--- src/rtl/keypad_pkg.sv ---
// rtl/keypad_pkg.sv - keypad scanner state encoding and key-code table
package keypad_pkg;

    typedef enum logic [1:0] {
        ST_SCAN     = 2'd0,
        ST_DEBOUNCE = 2'd1,
        ST_EMIT     = 2'd2,
        ST_HOLD     = 2'd3
    } state_t;

    // Digits use their own value; letter keys collapse to KEY_NONE.
    localparam logic [3:0] KEY_STAR  = 4'hA;
    localparam logic [3:0] KEY_ENTER = 4'hB;
    localparam logic [3:0] KEY_NONE  = 4'hF;

    function automatic logic [3:0] key_code(input logic [1:0] row, input logic [1:0] col);
        logic [3:0] code;
        case ({row, col})
            4'h0: code = 4'd1;
            4'h1: code = 4'd2;
            4'h2: code = 4'd3;
            4'h4: code = 4'd4;
            4'h5: code = 4'd5;
            4'h6: code = 4'd6;
            4'h8: code = 4'd7;
            4'h9: code = 4'd8;
            4'hA: code = 4'd9;
            4'hC: code = KEY_STAR;
            4'hD: code = 4'd0;
            4'hE: code = KEY_ENTER;
            default: code = KEY_NONE;
        endcase
        return code;
    endfunction

    function automatic logic is_digit(input logic [3:0] code);
        return (code <= 4'd9);
    endfunction

endpackage

--- src/rtl/sync_2ff.sv ---
// rtl/sync_2ff.sv - two-flop synchroniser for asynchronous level inputs
module sync_2ff #(
    parameter int unsigned WIDTH = 4,
    parameter logic [WIDTH-1:0] RESET_VAL = '1
) (
    input  logic             clk,
    input  logic             reset,
    input  logic [WIDTH-1:0] d,
    output logic [WIDTH-1:0] q
);

    logic [WIDTH-1:0] meta;

    always_ff @(posedge clk) begin
        if (!reset) begin
            meta <= RESET_VAL;
            q    <= RESET_VAL;
        end else begin
            meta <= d;
            q    <= meta;
        end
    end

endmodule

--- src/rtl/keypad_scanner.sv ---
// rtl/keypad_scanner.sv - 4x4 keypad scan, debounce and event generation
// Optional '*' clear pulse output enabled by defining KEYPAD_CLEAR_EN.
module keypad_scanner
    import keypad_pkg::*;
#(
    parameter int unsigned SCAN_DIV       = 1000,
    parameter int unsigned DEBOUNCE_TICKS = 8
) (
    input  logic       clk,
    input  logic       reset,
    output logic [3:0] row_n,
    input  logic [3:0] col_n,
    output logic [3:0] key_in,
    output logic       key_valid,
`ifdef KEYPAD_CLEAR_EN
    output logic       clear,
`endif
    output logic       enter
);

    localparam int unsigned DIV_W = (SCAN_DIV > 1) ? $clog2(SCAN_DIV) : 1;
    localparam logic [DIV_W-1:0] DIV_LAST = DIV_W'(SCAN_DIV - 1);
    localparam logic [7:0] DB_TICKS = 8'(DEBOUNCE_TICKS);

    state_t           state_q, state_d;
    logic [DIV_W-1:0] tick_cnt;
    logic             tick;
    logic [1:0]       row_q;
    logic [1:0]       col_q;
    logic [7:0]       dcnt_q, dcnt_d;
    logic [7:0]       dcnt_inc;
    logic [3:0]       cols;
    logic             single_low;
    logic [1:0]       det_col;
    logic [3:0]       code_now;
    logic             row_adv;
    logic             latch_col;
    logic             emit_now;

    sync_2ff #(.WIDTH(4), .RESET_VAL(4'hF)) u_col_sync (
        .clk   (clk),
        .reset (reset),
        .d     (col_n),
        .q     (cols)
    );

    assign tick     = (tick_cnt == DIV_LAST);
    assign row_n    = ~(4'b0001 << row_q);
    assign dcnt_inc = dcnt_q + 8'd1;

    always_comb begin
        single_low = 1'b1;
        det_col    = 2'd0;
        case (cols)
            4'b1110: det_col = 2'd0;
            4'b1101: det_col = 2'd1;
            4'b1011: det_col = 2'd2;
            4'b0111: det_col = 2'd3;
            default: single_low = 1'b0;
        endcase
    end

    // Row is frozen outside SCAN, so row_q always names the detected key's row.
    assign code_now = key_code(row_q, det_col);

    always_comb begin
        state_d   = state_q;
        dcnt_d    = dcnt_q;
        row_adv   = 1'b0;
        latch_col = 1'b0;
        emit_now  = 1'b0;
        case (state_q)
            ST_SCAN: begin
                if (tick) begin
                    if (single_low) begin
                        latch_col = 1'b1;
                        if (DB_TICKS <= 8'd1) begin
                            state_d  = ST_EMIT;
                            emit_now = 1'b1;
                            dcnt_d   = 8'd0;
                        end else begin
                            state_d = ST_DEBOUNCE;
                            dcnt_d  = 8'd1;
                        end
                    end else begin
                        row_adv = 1'b1;
                    end
                end
            end
            ST_DEBOUNCE: begin
                if (tick) begin
                    if (single_low && (det_col == col_q)) begin
                        if (dcnt_inc >= DB_TICKS) begin
                            state_d  = ST_EMIT;
                            emit_now = 1'b1;
                            dcnt_d   = 8'd0;
                        end else begin
                            dcnt_d = dcnt_inc;
                        end
                    end else begin
                        state_d = ST_SCAN;
                        dcnt_d  = 8'd0;
                        row_adv = 1'b1;
                    end
                end
            end
            ST_EMIT: begin
                state_d = ST_HOLD;
                dcnt_d  = 8'd0;
            end
            ST_HOLD: begin
                if (tick) begin
                    if (cols == 4'b1111) begin
                        if (dcnt_inc >= DB_TICKS) begin
                            state_d = ST_SCAN;
                            dcnt_d  = 8'd0;
                        end else begin
                            dcnt_d = dcnt_inc;
                        end
                    end else begin
                        dcnt_d = 8'd0;
                    end
                end
            end
            default: begin
                state_d = ST_SCAN;
                dcnt_d  = 8'd0;
            end
        endcase
    end

    // Event outputs are registered on the accepting tick so they pulse during EMIT.
    always_ff @(posedge clk) begin
        if (!reset) begin
            state_q   <= ST_SCAN;
            tick_cnt  <= '0;
            row_q     <= 2'd0;
            col_q     <= 2'd0;
            dcnt_q    <= 8'd0;
            key_in    <= 4'd0;
            key_valid <= 1'b0;
            enter     <= 1'b0;
`ifdef KEYPAD_CLEAR_EN
            clear     <= 1'b0;
`endif
        end else begin
            tick_cnt  <= tick ? '0 : tick_cnt + 1'b1;
            state_q   <= state_d;
            dcnt_q    <= dcnt_d;
            if (row_adv)
                row_q <= row_q + 2'd1;
            if (latch_col)
                col_q <= det_col;
            key_valid <= emit_now && is_digit(code_now);
            enter     <= emit_now && (code_now == KEY_ENTER);
            if (emit_now && is_digit(code_now))
                key_in <= code_now;
`ifdef KEYPAD_CLEAR_EN
            clear     <= emit_now && (code_now == KEY_STAR);
`endif
        end
    end

endmodule

--- config.mk ---
export PLATFORM = asap7
export DESIGN_NAME = keypad_scanner
export DESIGN_NICKNAME = d
export VERILOG_FILES = /design/src/rtl/keypad_pkg.sv /design/src/rtl/sync_2ff.sv /design/src/rtl/keypad_scanner.sv
export SDC_FILE = /design/constraint.sdc
export NUM_CORES = 1
export LEC_CHECK = 0
export ABC_AREA = 1
export ABC_CLOCK_PERIOD_IN_PS = 330
export BUFFER_PORTS_ARGS = -buffer_cell BUFx4_ASAP7_75t_R
export CORE_UTILIZATION = 50
export CORNER = BC
export DETAILED_ROUTE_END_ITERATION = 6
export GPL_TIMING_DRIVEN = 0
export PLACE_DENSITY = 0.81
export SETUP_SLACK_MARGIN = 5.0
export SLEW_MARGIN = 20
export SYNTH_ARGS = -nofsm -noshare
export SYNTH_HDL_FRONTEND = slang
export SYNTH_HIERARCHICAL = 1
export SYNTH_MINIMUM_KEEP_SIZE = 0
export SYNTH_SLANG_ARGS = --single-unit
--- constraint.sdc ---
# times in ps, capacitances in fF
create_clock -name clk -period 330 [get_ports clk]
set_input_delay 49.5 -clock clk [delete_from_list [all_inputs] [get_ports clk]]
set_output_delay 49.5 -clock clk [all_outputs]
set_load 0.5 [all_outputs]
==> results of run 1 <==
## Yosys cell counts (all sizes together)
cell type,instances,area (um^2)
AND2,11,0.962
AND3,12,1.05
AO21,5,0.437
AOI21,14,1.63
AOI211,1,0.175
BUF,6,0.656
DFFHQN,33,9.62
INV,55,2.46
NAND2,41,4.40
NAND3,6,1.09
NOR2,37,3.24
NOR3,3,0.481
OA21,7,0.714
OA211,2,0.233
OAI21,14,1.63
OR2,1,0.0875
OR4,3,0.306
XNOR2,1,0.160
XOR2,4,0.642
## final cells by class
type | count | area [um^2]
fill | 324 | 24.1
multi-input combinational | 162 | 17.2
sequential | 33 | 9.62
clock buffer | 7 | 0.714
tap | 56 | 1.63
buffer | 6 | 0.656
inverter | 55 | 2.46
clock inverter | 1 | 0.102
timing repair buffer | 14 | 1.43
## stage by stage
stage	total power, uW	cell area (um^2)	setup WS [ps]	instances
after detailed placement	196	33.1	103	326
after CTS	299	33.9	104	334
after global routing	306	33.9	93.3	334
after floorplan	192	30.0	115	256
final	297	33.9	104	334
after global placement	196	33.1	107	326
## state kept, by name (all words and copies together), names as in the netlist
signal / flops
col_q: 2
u_col_sync/q: 4
state_q: 2
u_col_sync/meta: 4
key_in: 4
key_valid: 1
tick_cnt: 10
enter: 1
dcnt_q: 3
row_q: 2
## cells by family after synthesis
family | Yosys count | synth area share, %
xor+xnor | 5 | 2.67
flops | 33 | 32.1
buf+inv | 61 | 10.4
compound gates | 43 | 16.1
simple gates | 114 | 38.7
## worst paths after layout
kind	start	to	cells after the start
max reg2reg	u_col_sync/q[3]$_SDFF_PN1_	key_in[0]$_SDFFE_PN0P_	10
min reg2reg	u_col_sync/meta[3]$_SDFF_PN1_	u_col_sync/q[3]$_SDFF_PN1_	1
max	u_col_sync/q[3]$_SDFF_PN1_	key_in[0]$_SDFFE_PN0P_	10
min	reset	u_col_sync/meta[2]$_SDFF_PN1_	2
## power by group
group / internal (uW) / total (uW) / switching, uW
Clock: 50.7 / 107 / 56.3
Sequential: 152 / 154 / 1.87
Combinational: 13.4 / 36.2 / 22.8
## critical path, cell delays in order, from the launching register on
cell      delay (ps)
DFFHQNx1          37
INVx1             22
XOR2x2            37
NAND2x2           13
NAND2x2           18
NAND2x1           10
AOI21x1           21
OAI21x1           17
NAND3x1           20
NOR2x1            11
NOR2x1             9
## per-layer routing
| layer | vias to the layer above | global-route usage, % | part of all wire (%) | wire length (um) |
|---|---|---|---|---|
| M1 | 820 | - | - | - |
| M2 | 932 | 11.4 | 43 | 167 |
| M3 | 42 | 11.5 | 50 | 194 |
| M4 | 12 | 2.11 | 4.6 | 18 |
| M5 | 0 | 1.63 | 1.8 | 7 |
| M6 | 0 | 0 | 0 | 0 |
| M7 | - | 0 | 0 | 0 |
==> results_dict.tcl, run 1 <==
set metrics [dict create \
    outcome "finished clean" \
    setup_viol 0 \
    cts_resized 0 \
    ys_seq_elements 33 \
    yosysWarnings 33 \
    grt_use_total_pct 5.51 \
    layout.nets 283 \
    slew_headroom_pct 87.1 \
    cts.sinks 33 \
    final_util_pct 58.4 \
    p_per_area_nw_per_um2 8770 \
    syn_avg_cell_area_um2 0.117 \
    mostFrequentLayoutCell "INVx1" \
    clock_skew_ps 2.92 \
    grt_pass1_wl_um 686 \
    cts_tree "done" \
    postCtsSetupRepairBufs 0 \
    drive_above_1_share_pct 26.3 \
    reg2reg_slack_ps 104 \
    drv_slew 0 \
    syn_to_final_growth_pct 12.9 \
    h-tree-depth 2 \
    crit_type "flip-flop to flip-flop" \
    worst_pin_slew_ps 41.2 \
    avgViaCountPerCell 5.41 \
    die_w_um 9.74 \
    grt_max_degree 12 \
    max_freq_mhz 4420 \
    critPathMaxFanout 5 \
    arrival_ps 256 \
    synthDistinctLibCells 24 \
    hold_class "primary input to flip-flop" \
    cp.required_ps 360 \
    final_hold_viol_count 0 \
    io_buffers 14 \
    dp_hpwl_um 318 \
    most-common-layout-cells "INVx1, NOR2x1, DFFHQNx1" \
    leakage_uw 0.0219 \
    vias 1806 \
    drc 0 \
    crit_path_start_kind "flip-flop" \
    rsz0062_at_grt "no" \
    dieHeight_um 9.74 \
    syn_nets 262 \
    netlist_instances 256 \
    pin_count 16 \
    drv_cap 0 \
    place.gp.congestion 0.555 \
    numCtsBuffers 5 \
    drt_iter0_drc 7 \
    first_pass_iters 3 \
    ir_drop_v 0.00216 \
    avgRoutedWirePerCell_um 1.16 \
    dieArea_um2 94.9 \
    num_rows 28 \
    core_area_um2 58.0 \
    syn_area_um2 30.0 \
    antenna_left 0 \
    seq_area_frac_synth_pct 32.1 \
    period_needed_ps 226 \
    grt_pass1_vias 1724 \
    insertion_delay_ps 38 \
    start_util_pct 51.7 \
    clkSlewWorstSetupHoldPaths_ps 25 \
    hold_slack_ps 15.6 \
    ctsLongestPathBuffers 2 \
    cp-end-kind "flip-flop" \
    tns_ps 0 \
    postCtsHoldBufs 0 \
    clock-root-buffer "BUFx2" \
    overflow 0 \
    diodes 0 \
    routed_wl_um 388 \
    finalCritPeriodShare_pct 68.6 \
]
(Power assumes the default switching activity.)
==> inputs of run 2 (changes only) <==
--- a/config.mk
+++ b/config.mk
@@ -5,14 +5,14 @@
 export SDC_FILE = /design/constraint.sdc
 export NUM_CORES = 1
 export LEC_CHECK = 0
-export ABC_AREA = 1
-export ABC_CLOCK_PERIOD_IN_PS = 330
+export ABC_AREA = 0
+export ABC_CLOCK_PERIOD_IN_PS = 190
 export BUFFER_PORTS_ARGS = -buffer_cell BUFx4_ASAP7_75t_R
 export CORE_UTILIZATION = 50
 export CORNER = BC
 export DETAILED_ROUTE_END_ITERATION = 6
 export GPL_TIMING_DRIVEN = 0
-export PLACE_DENSITY = 0.81
+export PLACE_DENSITY = 0.84
 export SETUP_SLACK_MARGIN = 5.0
 export SLEW_MARGIN = 20
 export SYNTH_ARGS = -nofsm -noshare
==> constraint.sdc (replaced) <==
# times in ps, capacitances in fF
create_clock -name clk -period 190 [get_ports clk]
set_input_delay 28.5 -clock clk [delete_from_list [all_inputs] [get_ports clk]]
set_output_delay 28.5 -clock clk [all_outputs]
set_load 0.5 [all_outputs]
==> results_dict.tcl, run 2 <==
set metrics [dict create \
    wl_m2_um 168 \
    vias 1871 \
    maxUsedRoutingLayer "M5" \
    avgRoutedWirePerCell_um 1.39 \
    drv_cap 0 \
    leakage_uw 0.0259 \
    avgViaCountPerCell 6.02 \
    violations "setup timing" \
    syn_nets 220 \
    setup_viol 17 \
    cp-end-kind "flip-flop" \
    overflow 0 \
    synthMostInstantiatedCell "DFFHQNx1" \
    placed_area_um2 30.7 \
    io_buffers 15 \
    rsz0062_at_grt "yes" \
    start_util_pct 52.6 \
    postCtsHoldBufs 0 \
    clkSlewWorstSetupHoldPaths_ps 24 \
    wl_m3_um 222 \
    syn_area_um2 26.9 \
    r2r.worst_path.cells 9 \
    drive_above_1_share_pct 46.7 \
    largest_reg_flops 10 \
    max_flop_register "tick_cnt" \
    most-common-layout-cells "DFFHQNx1, INVx1, BUFx3" \
    multi_input_comb_area_um2 15.5 \
    outcome "complete, but fails checks" \
    crit_path_end "state_q[0]$_SDFFE_PN0P_" \
    layout.nets 264 \
    synth_xor_area_share_pct 4.28 \
    dieHeight_um 9.34 \
    place.gp.congestion 0.511 \
    synth-async-reset-ratio_pct 0 \
    syn_avg_cell_area_um2 0.126 \
    dr_wl_m4_um 33 \
    max_freq_mhz 4640 \
    final_util_pct 66.8 \
    finalCritPeriodShare_pct 113 \
    dp_hpwl_um 299 \
    yosysWarnings 33 \
    clock-root-buffer "BUFx2" \
    grt_max_degree 12 \
    crit_path_start_kind "flip-flop" \
    place_ws_ps -36.6 \
    drt_iter0_drc 41 \
    final_hold_viol_count 0 \
    drv_slew 0 \
    die_w_um 9.34 \
    critPathLaunch "u_col_sync/q[2]$_SDFF_PN1_" \
    h-tree-depth 2 \
    fillers 255 \
    setup_slack_ps -25.4 \
    grt_pass1_vias 1748 \
    synthDistinctLibCells 37 \
    grt_use_total_pct 6.48 \
    antenna_left 0 \
    ctsLongestPathBuffers 2 \
    netlist_instances 214 \
    clock_skew_ps 4.18 \
    synth_area_leaders "DFFHQNx1, AND3x1, INVx1" \
    core_area_um2 51.2 \
    tns_ps -270 \
    timing.rr.end "state_q[0]$_SDFFE_PN0P_" \
    synth_ff_type "DFFHQNx1" \
    final_cell_area_um2 34.2 \
    synth_largest_area_cell "DFFHQNx1" \
    cp.required_ps 222 \
    mostFrequentLayoutCell "DFFHQNx1" \
    regArea_um2 9.62 \
    synth.top_cell.area_share_pct 35.7 \
    seq_area_frac_synth_pct 35.7 \
    cts.sinks 33 \
    num_rows 26 \
    critPathMaxFanout 6 \
    reg2reg_slack_ps -25 \
    ir_drop_v 0.00444 \
    numCtsBuffers 5 \
    dieArea_um2 87.2 \
    worst_pin_slew_ps 42.1 \
    crit_type "flip-flop to flip-flop" \
    slew_headroom_pct 86.8 \
    yosys.area_share.simple_pct 33.0 \
    first_pass_iters 3 \
    period_needed_ps 215 \
    synthTopCellsByCount "DFFHQNx1, INVx1, AND3x1" \
    insertion_delay_ps 39 \
    synth_compound_area_share_pct 17.7 \
    p_per_area_nw_per_um2 17700 \
    yosys.area_share.adder_pct 0 \
    arrival_ps 247 \
    syn_to_final_growth_pct 26.9 \
    cts_tree "done" \
    routed_wl_um 431 \
    drc 0 \
    synth_comb_area_leader "simple AND/OR/NAND/NOR gates" \
    hold_class "primary input to flip-flop" \
    ys_seq_elements 33 \
    diodes 0 \
    grt_pass1_wl_um 734 \
    r2r_start "u_col_sync/q[2]$_SDFF_PN1_" \
    pin_count 16 \
]
## run 2: cell types whose count changed after synthesis, moves of 4 or more
cell,delta
AND3x1,+7
AO32x1,+4
AOI21x1,-12
BUFx3,+4
INVx1,-22
NAND2x1,-15
NAND2x2,-6
NAND3x1,-4
NOR2x1,-29
OA211x2,+5
OAI21x1,-9
OR3x1,+13
## run 2: metrics by stage
| stage | power (uW) | instances | hold WS, ps |
|---|---|---|---|
| after floorplan | 327 | 214 | 29.3 |
| after global placement | 334 | 281 | 33.6 |
| after detailed placement | 335 | 281 | 33.9 |
| after CTS | 606 | 303 | 3.33 |
| after global routing | 616 | 311 | 1.99 |
| final | 606 | 311 | 3.76 |
## run 2: cell type report
type	count	share of cell area (%)
clock buffers	8	3.71
flip-flops and latches	33	28.2
inverters	32	4.52
repair buffers	37	10.5
well taps	52	4.44
plain buffers	10	3.46
multi-input cells	139	45.3
## run 2: cell families after synthesis
logic type | count (synthesis)
and+or+nand+nor | 91
AOI/OAI and AO/OA | 41
xor gates and xnor gates | 7
buffers and inverters | 42
DFF | 33
## run 2: worst max-delay path, cell delays in order, from the launching register on
cell and delay [ps]:
DFFHQNx1 41, INVx2 10, BUFx6f 15, AND3x1 20, AND2x2 17, OA211x2 19
OA31x2 27, AO221x1 26, XNOR2x1 17, AND2x4 16
## run 2: how the worst min path moves through the flow
stage                                        startpoint                            end  slack (ps)  depth (start not counted)
final                                          col_n[2]  u_col_sync/meta[2]$_SDFF_PN1_           4                          3
after CTS                                      col_n[2]  u_col_sync/meta[2]$_SDFF_PN1_           3                          3
after global routing                           col_n[2]  u_col_sync/meta[2]$_SDFF_PN1_           2                          3
after floorplan                                col_n[0]  u_col_sync/meta[0]$_SDFF_PN1_          29                          2
after global placement    u_col_sync/meta[0]$_SDFF_PN1_     u_col_sync/q[0]$_SDFF_PN1_          34                          1
after detailed placement  u_col_sync/meta[0]$_SDFF_PN1_     u_col_sync/q[0]$_SDFF_PN1_          34                          1
## run 2: layer usage
metal  track usage [%]  vias up
M1                   -      803
M2                13.4      997
M3                13.8       60
M4                2.72       11
M5                1.52        0
M6                   0        0
M7                   0        -
## run 2: what timing repair did
| action | 4_1_cts | 5_1_grt |
|---|---|---|
| cloned | 0 | 0 |
| setup buffers | 14 | 8 |
| gates resized for setup | 1 | 2 |
| hold endpoints to repair | 0 | 0 |
| endpoints found under the setup margin | 18 | 19 |
| pin swaps | 6 | 17 |
## run 2: report_power, final
group | total [uW] | internal, uW | switching (uW)
Combinational | 63.8 | 32.8 | 31.0
Sequential | 268 | 264 | 3.08
Clock | 275 | 176 | 98.5
==> inputs of run 3 (changes only) <==
--- a/config.mk
+++ b/config.mk
@@ -11,8 +11,9 @@
 export CORE_UTILIZATION = 50
 export CORNER = BC
 export DETAILED_ROUTE_END_ITERATION = 6
+export GPL_ROUTABILITY_DRIVEN = 0
 export GPL_TIMING_DRIVEN = 0
-export PLACE_DENSITY = 0.84
+export PLACE_DENSITY = 0.78
 export SETUP_SLACK_MARGIN = 5.0
 export SLEW_MARGIN = 20
 export SYNTH_ARGS = -nofsm -noshare
==> results_dict.tcl, run 3 (same netlist as run 2, synthesis figures left out) <==
set metrics [dict create \
    outcome "complete, but fails checks" \
    violations "setup timing" \
    postCtsHoldBufs 0 \
    grt_pass1_vias 1825 \
    ctsLongestPathBuffers 2 \
    pin_count 16 \
    swShare_pct 23.4 \
    largest_reg_flops 10 \
    grt_use_total_pct 6.74 \
    avgViaCountPerCell 6.19 \
    worst_path_dominant_cell_family "compound AO/OA/AOI/OAI gates" \
    clkPwrFrac_pct 38.1 \
    pwr-share-seq_pct 50.1 \
    mostFrequentLayoutCell "DFFHQNx1" \
    drt_iter0_drc 33 \
    clock_skew_ps 3.34 \
    place_ws_ps -35.6 \
    power.switching_uw 125 \
    syn_to_final_growth_pct 24.0 \
    finalCritPeriodShare_pct 114 \
    leakage_uw 0.0247 \
    r2r.worst_path.cells 9 \
    cp_num_cells 9 \
    drc 0 \
    dieHeight_um 9.34 \
    layout.nets 260 \
    num_rows 26 \
    max_freq_mhz 4620 \
    period_needed_ps 217 \
    first_pass_iters 3 \
    h-tree-depth 2 \
    arrival_ps 248 \
    clock-root-buffer "BUFx2" \
    drv_slew 0 \
    io_buffers 15 \
    antenna_left 0 \
    worst_pin_slew_ps 40.4 \
    grt_pass1_wl_um 762 \
    max_stage_delay_ps 42 \
    die_w_um 9.34 \
    avgRoutedWirePerCell_um 1.43 \
    crit_type "flip-flop to flip-flop" \
    setup_slack_ps -26.6 \
    rsz0062_at_grt "yes" \
    grt_max_degree 11 \
    dieArea_um2 87.2 \
    most-common-layout-cells "DFFHQNx1, INVx1, BUFx3" \
    routed_wl_um 439 \
    start_util_pct 52.6 \
    insertion_delay_ps 38 \
    diodes 0 \
    combPwrFrac_pct 11.8 \
    path_buf_inv 2 \
    cts.sinks 33 \
    numCtsBuffers 5 \
    cp-end-kind "flip-flop" \
    crit_path_start_kind "flip-flop" \
    cp.required_ps 221 \
    cell_internal_pwr_uw 409 \
    core_area_um2 51.2 \
    crit_chain "INVx2 > BUFx6f > AND3x1 > AND2x2 > OA211x2 > OA31x2 > AO221x1 > XNOR2x1 > AND2x4" \
    cp_slowest_cell "DFFHQNx1" \
    drv_cap 0 \
    drive_above_1_share_pct 46.3 \
    setup_viol 16 \
    hold_depth 3 \
    finalPower_uw 534 \
    dp_hpwl_um 325 \
    overflow 0 \
    clkSlewWorstSetupHoldPaths_ps 24 \
    p_per_area_nw_per_um2 16000 \
    hold_class "primary input to flip-flop" \
    cts_tree "done" \
    vias 1900 \
    final_hold_viol_count 0 \
    slew_headroom_pct 87.4 \
    ir_drop_v 0.00385 \
    max_flop_register "tick_cnt" \
    critPathMaxFanout 6 \
]
## run 3: cell count changes in the layout (fill, tap and decap cells not counted), sizes merged
cell / change
BUF: -4
## run 3: per-stage QoR
stage | std cells | hold slack, ps | TNS, ps | util, % | cell area [um^2]
2_1_floorplan | 214 | 29.3 | -252 | - | 27.6
3_3_place_gp | 281 | 33.6 | -390 | 59.9 | 30.7
3_5_place_dp | 281 | 33.8 | -394 | 59.9 | 30.7
4_1_cts | 304 | 4.58 | -226 | 64.6 | 33.1
5_1_grt | 307 | 3.60 | -317 | 65.3 | 33.4
6_report | 307 | 4.33 | -232 | 65.3 | 33.4
## run 3: power groups by stage
stage | clock, uW | sequential, uW | combinational [uW]
floorplan | 0 | 279 | 47.8
global placement | 0 | 279 | 55.2
detailed placement | 0 | 279 | 55.7
CTS | 205 | 267 | 62.0
global route | 211 | 268 | 65.7
finish | 204 | 268 | 63.0
## run 3: final timing paths
| check | endpoint | slack, ps | startpoint |
|---|---|---|---|
| min | u_col_sync/meta[1]$_SDFF_PN1_ | 4 | col_n[1] |
| max reg2reg | state_q[0]$_SDFFE_PN0P_ | -27 | u_col_sync/q[1]$_SDFF_PN1_ |
| max | state_q[0]$_SDFFE_PN0P_ | -27 | u_col_sync/q[1]$_SDFF_PN1_ |
| min reg2reg | u_col_sync/q[3]$_SDFF_PN1_ | 34 | u_col_sync/meta[3]$_SDFF_PN1_ |
## run 3: worst register-to-register path, stage delays in order (launching register included)
cell and delay (ps):
DFFHQNx1 42, INVx2 10, BUFx6f 16, AND3x1 20, AND2x2 18, OA211x2 19, OA31x2 27, AO221x1 26
XNOR2x1 17, AND2x4 16
## run 3: layer usage
layer	vias up	wire length, um	global-route usage, %
M7	-	0	0
M6	0	0	0
M5	0	8	1.86
M4	16	31	2.67
M3	71	227	13.9
M2	1019	172	14.3
M1	794	-	-
## run 3: timing repair
action                     in CTS  in global routing
setup buffers                  15                  3
pin swaps                      11                  7
gates cloned                    0                  0
setup endpoints to repair      18                 18
resized for setup               1                  3
## run 3: layout make-up
class / count / area (um^2)
Clock buffer: 8 / 0.904
Inverter: 32 / 1.55
Buffer: 10 / 1.18
Timing Repair Buffer: 33 / 3.11
Fill cell: 278 / 17.8
Tap cell: 52 / 1.52
Sequential cell: 33 / 9.62
Multi-Input combinational cell: 139 / 15.5
